**src/rtl/seq_divider_restoring_if.sv**
```systemverilog
// Start/busy/done handshake bundle for the restoring divider.
// master drives operands and start, slave returns results.
interface seq_divider_restoring_if #(
  parameter int WIDTH = 4
);
  logic             start;
  logic [WIDTH-1:0] dividend;
  logic [WIDTH-1:0] divisor;
  logic [WIDTH-1:0] quotient;
  logic [WIDTH-1:0] remainder;
  logic             busy;
  logic             done;
  logic             div_by_zero;

  modport master (
    output start,
    output dividend,
    output divisor,
    input  quotient,
    input  remainder,
    input  busy,
    input  done,
    input  div_by_zero
  );

  modport slave (
    input  start,
    input  dividend,
    input  divisor,
    output quotient,
    output remainder,
    output busy,
    output done,
    output div_by_zero
  );
endinterface

```
**src/rtl/seq_divider_restoring.sv**
```systemverilog
// Sequential unsigned restoring divider, one quotient bit per clock.
// Results and div_by_zero are held until the next accepted start.
module seq_divider_restoring #(
  parameter int WIDTH = 4
) (
  input logic                    clk,
  input logic                    rst_n,
  seq_divider_restoring_if.slave bus
);
  localparam int CW = $clog2(WIDTH + 1);
  localparam logic [CW-1:0] LAST = CW'(WIDTH - 1);

  typedef enum logic [1:0] {
    IDLE,
    CALC,
    DZERO,
    DONE
  } state_e;

  state_e           state_q;
  logic [CW-1:0]    cnt_q;
  logic [WIDTH-1:0] p_q;
  logic [WIDTH-1:0] q_q;
  logic [WIDTH-1:0] dvs_q;
  logic [WIDTH-1:0] quo_q;
  logic [WIDTH-1:0] rem_q;
  logic             busy_q;
  logic             done_q;
  logic             dbz_q;

  logic [WIDTH:0]   shifted;
  logic [WIDTH:0]   trial;
  logic [WIDTH-1:0] p_d;
  logic [WIDTH-1:0] q_d;

  // P stays below the divisor, so its top bit is always 0 and
  // only WIDTH bits are stored; the extra bit lives in shifted.
  always_comb begin
    shifted = {p_q, q_q[WIDTH-1]};
    trial   = shifted - {1'b0, dvs_q};
    p_d     = shifted[WIDTH-1:0];
    q_d     = {q_q[WIDTH-2:0], 1'b0};
    if (!trial[WIDTH]) begin
      p_d = trial[WIDTH-1:0];
      q_d = {q_q[WIDTH-2:0], 1'b1};
    end
  end

  always_ff @(posedge clk or negedge rst_n) begin
    if (!rst_n) begin
      state_q <= IDLE;
      cnt_q   <= '0;
      p_q     <= '0;
      q_q     <= '0;
      dvs_q   <= '0;
      quo_q   <= '0;
      rem_q   <= '0;
      busy_q  <= 1'b0;
      done_q  <= 1'b0;
      dbz_q   <= 1'b0;
    end else begin
      unique case (state_q)
        IDLE: begin
          done_q <= 1'b0;
          if (bus.start) begin
            q_q    <= bus.dividend;
            dvs_q  <= bus.divisor;
            p_q    <= '0;
            cnt_q  <= '0;
            busy_q <= 1'b1;
            dbz_q  <= 1'b0;
            state_q <= (bus.divisor == '0) ? DZERO : CALC;
          end
        end
        CALC: begin
          p_q   <= p_d;
          q_q   <= q_d;
          cnt_q <= cnt_q + 1'b1;
          if (cnt_q == LAST) begin
            quo_q   <= q_d;
            rem_q   <= p_d;
            done_q  <= 1'b1;
            busy_q  <= 1'b0;
            state_q <= DONE;
          end
        end
        DZERO: begin
          // q_q still holds the untouched dividend here
          quo_q   <= '1;
          rem_q   <= q_q;
          dbz_q   <= 1'b1;
          done_q  <= 1'b1;
          busy_q  <= 1'b0;
          state_q <= DONE;
        end
        DONE: begin
          done_q  <= 1'b0;
          state_q <= IDLE;
        end
        default: state_q <= IDLE;
      endcase
    end
  end

  assign bus.quotient    = quo_q;
  assign bus.remainder   = rem_q;
  assign bus.busy        = busy_q;
  assign bus.done        = done_q;
  assign bus.div_by_zero = dbz_q;
endmodule

```
**src/flat_wrapper.sv**
```systemverilog
// flat-port wrapper written by rule: the top's interface ports become plain ports
module seq_divider_restoring_flat 
#(
  parameter int WIDTH = 4
)
  (clk, rst_n, bus_start, bus_dividend, bus_divisor, bus_quotient, bus_remainder, bus_busy, bus_done, bus_div_by_zero);
  seq_divider_restoring_if #(.WIDTH(WIDTH)) bus_i ();
  input logic clk;
  input logic rst_n;
  input wire logic [$bits(bus_i.start)-1:0] bus_start;
  input wire logic [$bits(bus_i.dividend)-1:0] bus_dividend;
  input wire logic [$bits(bus_i.divisor)-1:0] bus_divisor;
  output wire logic [$bits(bus_i.quotient)-1:0] bus_quotient;
  output wire logic [$bits(bus_i.remainder)-1:0] bus_remainder;
  output wire logic [$bits(bus_i.busy)-1:0] bus_busy;
  output wire logic [$bits(bus_i.done)-1:0] bus_done;
  output wire logic [$bits(bus_i.div_by_zero)-1:0] bus_div_by_zero;
  assign bus_i.start = bus_start;
  assign bus_i.dividend = bus_dividend;
  assign bus_i.divisor = bus_divisor;
  assign bus_quotient = bus_i.quotient;
  assign bus_remainder = bus_i.remainder;
  assign bus_busy = bus_i.busy;
  assign bus_done = bus_i.done;
  assign bus_div_by_zero = bus_i.div_by_zero;
  seq_divider_restoring #(.WIDTH(WIDTH)) u_core (.clk(clk), .rst_n(rst_n), .bus(bus_i));
endmodule
```
**config.mk**
```make
export PLATFORM = ihp-sg13g2
export DESIGN_NAME = seq_divider_restoring_flat
export DESIGN_NICKNAME = d
export VERILOG_FILES = /design/src/rtl/seq_divider_restoring_if.sv /design/src/rtl/seq_divider_restoring.sv /design/src/flat_wrapper.sv
export SDC_FILE = /design/constraint.sdc
export NUM_CORES = 1
export LEC_CHECK = 0
export ABC_AREA = 1
export BUFFER_PORTS_ARGS = -buffer_cell sg13g2_buf_1
export CAP_MARGIN = 0
export CORE_MARGIN = 24
export CORE_UTILIZATION = 45
export CTS_CLUSTER_SIZE = 7
export DETAILED_ROUTE_END_ITERATION = 10
export PLACE_DENSITY = 0.72
export SYNTH_ARGS = -nofsm -noshare
export SYNTH_HDL_FRONTEND = slang
export SYNTH_SLANG_ARGS = --single-unit
```
**constraint.sdc**
```tcl
create_clock -name clk -period 1.45 [get_ports clk]
set_input_delay 0.0725 -clock clk [delete_from_list [all_inputs] [get_ports clk]]
set_output_delay 0.0725 -clock clk [all_outputs]
set_load 0.02 [all_outputs]
```
==> summary.md, run 1 <==
| Metric | Value |
|---|---|
| Status | `finished clean` |
| Sw frac | `33.87%` |
| TritonCTS clock tree | `built` |
| Reg2reg end | `u_core.bus.remainder[2]` |
| Core area | `5378 µm²` |
| Cells after DPL | `201` |
| WP data required | `between 1.5 and 2 ns` |
| Num rows | `19` |
| Setup TNS | `0 ns` |
| Psw | `1.062 mW` |
| Routed wl Metal3 | `1.851 mm` |
| Ys Warns | `1` |
| Worst Path Max Fanout | `7` |
| Post-route DRC | `0` |
| Maximum clock path buffer count | `2` |
| Die Footprint | `15210 µm²` |
| Post-synthesis sequential area ratio | `53.74%` |
| Final ANT Viol Nets | `0` |
| Overflow after GRT | `0` |
| Synth cell types | `17` |
| Syn_area_per_cell | `~15 µm²` |
| Leak Pwr | `171.2 nW` |
| I/O pin total | `22` |
| Slew @ Worst Pin | `0.2236 ns` |
| Crit share post-route | `84.99%` |
| Antenna violations before repair | `0` |
| Num CTS Buffers | `5` |
| Total power | `3.135 mW` |
| Clock transition at path regs | `0.05 ns` |
| Nets@finish | `219` |
| Chip Height | `123.3 µm` |
| Tapcells | `0` |
| Per-cell routed wire length | `21.08 µm` |
| Filler cells | `315` |
| Top cells by area, synth | `dfrbpq_1, nand2_1, inv_1` |
| Crit path launch type | `flip-flop` |
| Syn_nets | `185` |
| Hold Crit Start | `bus_divisor[1]` |
| Crit end category | `flip-flop` |
| Starting density of the core | `47.47%` |
| Max_slew headroom | `roughly nine tenths` |
| Crit Path Category | `flip-flop to flip-flop` |
| Clock Latency Late Sink | `around 0.19 ns` |
| Data arrival time of the critical path | `around 1.3 ns` |
| Antenna Cells | `0` |
| Vias per cell | `between 5 and 6` |
| Clock sinks | `28` |
| Max-cap viol count | `0` |
| #FFs+latches synth | `28` |
| Largest net degree at the start of global routing | `9` |
| H-tree levels | `2` |
| Non-Filler Instances | `~200` |
| Share of cells above drive strength 1 | `8.738%` |
| Hold Crit Endpoint | `u_core.dvs_q[1]` |
| Delay of the slowest critical-path stage | `0.26 ns` |
| Worst vdd ir | `4.695 mV` |
| Detailed Route WL | `4.343 mm` |
| Crit-path cells | `inv_1 -> nor2_2 -> nand2_2 -> inv_2 -> nor2_1 -> buf_1 -> a22oi_1 -> nand2_1` |
| Hold crit path type | `primary input to flip-flop` |
| Initial DRC count | `65` |
| Metal2 wire length | `2.360 mm` |
| Slowest cell on the critical path | `dfrbpq_1` |
| Final setup viols | `0` |
| Skew final | `approximately 0.0035 ns` |
| Area leader, netlist | `dfrbpq_1` |
| Synth-to-layout area growth | `10.66%` |
| Global router's overall resource usage | `under 10%` |
| Register share of total power | `53.1%` |
| Number of global-route vias before repair | `1216` |
| Final setup margin | `around 0.22 ns` |
| Flop2flop setup slack | `0.22 ns` |
| R2R Path Start | `u_core.state_q[0]` |
| First drt pass iteration count | `4` |
| Hold path cells | `3` |
| Internal power | `roughly 2.1 mW` |
| GPL Wtd Cong | `between 0.4 and 0.5` |
| Power Dens Cells | `1110 nW/µm²` |
| Die Wd | `123.3 µm` |
| Post-CTS Setup Bufs | `0` |
| Final Hold Vio Count | `0` |
| Fin. max-slew vios | `0` |
| Gate power share | `37.8%` |
| Post-Syn Instances | `174` |
| Syn Std Cell Area | `2553 µm²` |
| Clock Tree Root | `buf_4` |
| Metal4 wire length | `112 µm` |
| Unrepaired setup endpoints after global routing | `no` |
| Reg2reg path depth | `8` |
| HPWL after detailed placement | `3.500 mm` |
| F_max | `811.4 MHz` |
| Setup WS pre-CTS | `0.1809 ns` |
| Clock share of power | `9.0%` |
| Min Tclk post-route | `1.232 ns` |
| I/O Buffers | `21` |
| Routed vias | `1204` |
| Top cell type's share of synthesized area | `between 50% and 60%` |
| Pins over their fanout limit | `0` |
| Hold WS | `0.06332 ns` |
| First-pass GRT wire length | `roughly 7.2 mm` |
==> cell usage after synthesis <==
cell / number
nand2b_1: 1
o21ai_1: 18
dfrbpq_1: 28
nand3_1: 12
inv_1: 31
a21oi_1: 8
a21o_1: 1
nor2_2: 4
nand2_2: 6
xnor2_1: 4
nand2_1: 34
nor2_1: 15
nand4_1: 1
a22oi_1: 7
xor2_1: 1
buf_1: 1
inv_2: 2
==> critical path, delay by kind of cell (launching register included) <==
family	cells	cell delay (ns)
DFF	1	0.26
buffers and inverters	3	0.34
AOI/OAI and AO/OA	1	0.10
and+or+nand+nor	4	0.43
==> worst max-delay path by stage <==
stage | slack, ns | from | endpoint | cells after the start
after floorplan | 0.42 | u_core.p_q[0] | u_core.p_q[1] | 14
after CTS | 0.16 | u_core.state_q[0] | u_core.bus.remainder[0] | 8
after global placement | 0.18 | u_core.state_q[0] | u_core.bus.remainder[0] | 8
final | 0.22 | u_core.state_q[0] | u_core.bus.remainder[2] | 8
after global routing | 0.06 | u_core.state_q[0] | u_core.bus.remainder[0] | 8
after detailed placement | 0.18 | u_core.state_q[0] | u_core.bus.remainder[2] | 8
==> per-stage QoR <==
step	utilization (%)	area [µm²]
6_report	52.53	2825
5_1_grt	52.53	2825
4_1_cts	52.46	2821
3_5_place_dp	51.11	2749
3_3_place_gp	51.11	2749
2_1_floorplan	-	2553
==> metal layers <==
layer | vias up | part of all wire, % | global-route usage, %
Metal1 | 640 | - | -
Metal5 | - | 0.41 | 0
Metal3 | 32 | 43 | 6.382
Metal4 | 2 | 2.6 | 0
Metal2 | 530 | 54 | 10.59
==> registers in the layout (all words and copies together), names as in the netlist <==
signal,count
u_core.state_q,2
u_core.dvs_q,4
u_core.bus.busy,1
u_core.bus.quotient,4
u_core.bus.remainder,4
u_core.bus.div_by_zero,1
u_core.cnt_q,3
u_core.p_q,4
u_core.q_q,4
u_core.bus.done,1
==> timing repair <==
item                                    CTS  global route
resized for setup                         0             1
endpoints found under the setup margin    0             1
hold buffers                              0             0
==> cell families (layout without fill, tap and decap cells) <==
logic type / Yosys count / in the layout / synth area share (%)
xor+xnor: 5 / 5 / 2.843
simple gates: 73 / 73 / 23.24
buf+inv: 34 / 66 / 7.463
compound gates: 34 / 34 / 12.71
flops: 28 / 28 / 53.74
==> cell type report <==
| cell class | count | area (µm²) | share of cell area [%] |
|---|---|---|---|
| multi-input cells | 112 | 994.3 | 35.20 |
| clock buffers | 5 | 72.58 | 2.569 |
| inverters | 33 | 183.3 | 6.487 |
| repair buffers | 28 | 203.2 | 7.193 |
| flip-flops and latches | 28 | 1372 | 48.56 |
==> cell usage in the layout (no fill, tap or decap), drive strengths merged <==
cell / Yosys / routed
a21o: 1 / 1
a21oi: 8 / 8
a22oi: 7 / 7
buf: 1 / 33
dfrbpq: 28 / 28
inv: 33 / 33
nand2: 40 / 40
nand2b: 1 / 1
nand3: 12 / 12
nand4: 1 / 1
nor2: 19 / 19
o21ai: 18 / 18
xnor2: 4 / 4
xor2: 1 / 1
==> power groups by stage <==
stage / registers [mW] / logic, mW / clock network, mW
global route: 1.69 / 1.36 / 0.316
detailed placement: 1.68 / 1.19 / 0
floorplan: 1.71 / 0.837 / 0
finish: 1.67 / 1.19 / 0.284
CTS: 1.67 / 1.19 / 0.293
global placement: 1.67 / 1.16 / 0
(Power assumes the default switching activity.)
==> inputs of run 2 (changes only) <==
- clock period: 1.45 -> 1.3 ns (I/O delays scaled with it)
==> summary.md, run 2 (synthesized netlist as in run 1, its figures left out) <==
| Metric | Value |
|---|---|
| Initial DRC count | `129 (was 65)` |
| First-pass GRT wire length | `7.444 mm (was 7.164 mm)` |
| Synth-to-layout area growth | `12.94% (was 10.66%)` |
| F_max | `848.1 MHz (was 811.4 MHz)` |
| Chip Height | `123.3 µm (unchanged)` |
| Global routing's busiest layer | `Metal2 (unchanged)` |
| First drt pass iteration count | `4 (unchanged)` |
| Slew @ Worst Pin | `0.2498 ns (was 0.2236 ns)` |
| Overflow after GRT | `0 (unchanged)` |
| Nets@finish | `227 (was 219)` |
| Die Wd | `123.3 µm (unchanged)` |
| Crit end category | `flip-flop (unchanged)` |
| Clock Tree Root | `buf_4 (unchanged)` |
| Register cell area after layout | `1375 µm² (was 1372 µm²)` |
| Antenna violations before repair | `0 (unchanged)` |
| Hold crit path type | `primary input to flip-flop (unchanged)` |
| I/O Buffers | `21 (unchanged)` |
| Final Core Density | `53.61% (was 52.53%)` |
| Clock transition at path regs | `0.05 ns (about the same)` |
| Max-cap viol count | `0 (unchanged)` |
| H-tree levels | `2 (unchanged)` |
| Die Footprint | `15210 µm² (unchanged)` |
| Core area | `5378 µm² (unchanged)` |
| Leak Pwr | `167.1 nW (was 171.2 nW)` |
| Starting density of the core | `47.47% (unchanged)` |
| DP Area | `2785 µm² (was 2749 µm²)` |
| Metal2 usage in global routing | `12.00% (was 10.59%)` |
| Num rows | `19 (unchanged)` |
| WP data required | `1.37 ns (was 1.53 ns)` |
| Most frequent cells in the layout | `buf_1, nand2_1, inv_1 (was nand2_1, inv_1, buf_1, dfrbpq_1, o21ai_1)` |
| Num CTS Buffers | `5 (unchanged)` |
| Filler cells | `317 (was 315)` |
| Multi-input gate area | `990.7 µm² (was 994.3 µm²)` |
| Fin. max-slew vios | `0 (unchanged)` |
| Share of cells above drive strength 1 | `8.879% (was 8.738%)` |
| Largest net degree at the start of global routing | `9 (unchanged)` |
| Clock Latency Late Sink | `0.20 ns (was 0.19 ns)` |
| Final setup viols | `0 (unchanged)` |
| Unrepaired setup endpoints after global routing | `yes (was no)` |
| Pins over their fanout limit | `0 (unchanged)` |
| HPWL after detailed placement | `3.739 mm (was 3.500 mm)` |
| Crit share post-route | `90.70% (was 84.99%)` |
| Clock sinks | `28 (unchanged)` |
| Data arrival time of the critical path | `1.24 ns (was 1.31 ns)` |
| TritonCTS clock tree | `built (unchanged)` |
| I/O pin total | `22 (unchanged)` |
| Crit Path Category | `flip-flop to flip-flop (unchanged)` |
| Detailed Route WL | `4.646 mm (was 4.343 mm)` |
| Total power | `3.573 mW (was 3.135 mW)` |
| Antenna Cells | `0 (unchanged)` |
| Number of global-route vias before repair | `1202 (was 1216)` |
| Metal4 Usage GRT | `0% (unchanged)` |
| Final Hold Vio Count | `0 (unchanged)` |
| Worst Path Max Fanout | `5 (was 7)` |
| Status | `finished clean (unchanged)` |
| Flop2flop setup slack | `0.12 ns (was 0.22 ns)` |
| Global router's overall resource usage | `4.452% (was 4.118%)` |
| Max_slew headroom | `90.04% (was 91.08%)` |
| Skew final | `0.003525 ns (was 0.003512 ns)` |
| Post-route DRC | `0 (unchanged)` |
| Vias per cell | `5.650 (was 5.845)` |
| Cts-stage hold buffer count | `0 (unchanged)` |
| Tapcells | `0 (unchanged)` |
| Min Tclk post-route | `1.179 ns (was 1.232 ns)` |
| Worst vdd ir | `6.610 mV (was 4.695 mV)` |
| Cells after DPL | `206 (was 201)` |
| Setup TNS | `0 ns (unchanged)` |
| Routed vias | `1209 (was 1204)` |
| GPL Wtd Cong | `0.4728 (was 0.4713)` |
| Crit path launch type | `flip-flop (unchanged)` |
| Most common cell after layout, fill and taps aside | `buf_1 (was nand2_1)` |
| Final ANT Viol Nets | `0 (unchanged)` |
| Cell area after layout | `2883 µm² (was 2825 µm²)` |
| Metal3 usage | `6.474% (was 6.382%)` |
| Power Dens Cells | `1239 nW/µm² (was 1110 nW/µm²)` |
| Per-cell routed wire length | `21.71 µm (was 21.08 µm)` |
| Non-Filler Instances | `214 (was 206)` |
| Maximum clock path buffer count | `2 (unchanged)` |
-- run 2: worst paths after layout --
kind / cells after the start / endpoint / from
min in group asynchronous: 1 / u_core.q_q[1] / rst_n
hold reg to reg: 2 / u_core.bus.remainder[3] / u_core.bus.remainder[3]
max in group asynchronous: 3 / u_core.bus.remainder[1] / rst_n
setup reg to reg: 13 / u_core.p_q[1] / u_core.dvs_q[1]
hold / removal: 3 / u_core.dvs_q[3] / bus_divisor[3]
setup / recovery: 13 / u_core.p_q[1] / u_core.dvs_q[1]
-- run 2: layout make-up --
class                   instances  area share [%]
flip-flops and latches         28           47.70
multi-input cells             112           34.36
repair buffers                 36           9.062
inverters                      33           6.356
clock buffers                   5           2.517
-- run 2: power breakdown --
part	switching (mW)	internal [mW]
sequential	0.163	1.70
clock	0.171	0.142
combinational	0.895	0.500
-- run 2: repair_timing --
| item | CTS | global route |
|---|---|---|
| gates resized for setup | 0 | 2 |
| endpoints found under the setup margin | 0 | 7 |
| hold endpoints to repair | 0 | 0 |
| setup buffers | 0 | 3 |
-- run 2: metal layers --
metal / vias up / wire, µm
Metal2: 522 / 2641
Metal5: - / 0
Metal1: 655 / -
Metal3: 32 / 1867
Metal4: 0 / 138
-- run 2: critical path, stage by stage (launching register included) --
cell and delay, ns:
dfrbpq_1 0.21, inv_1 0.05, nor2_2 0.04, o21ai_1 0.12, nand2_1 0.09, nand2_2 0.05
nand2_2 0.06, nand2_1 0.07, nand2_2 0.08, nand2_2 0.08, nand2_2 0.06, nand2_1 0.04
nand2_1 0.05, o21ai_1 0.05
-- run 2: metrics by stage --
step	hold slack [ns]	worst slack (ns)
4_1_cts	0.04308	0.09426
3_3_place_gp	0.2527	0.1721
2_1_floorplan	0.1620	0.2667
5_1_grt	0.04499	-0.004037
6_report	0.05153	0.1209
3_5_place_dp	0.2587	0.1121
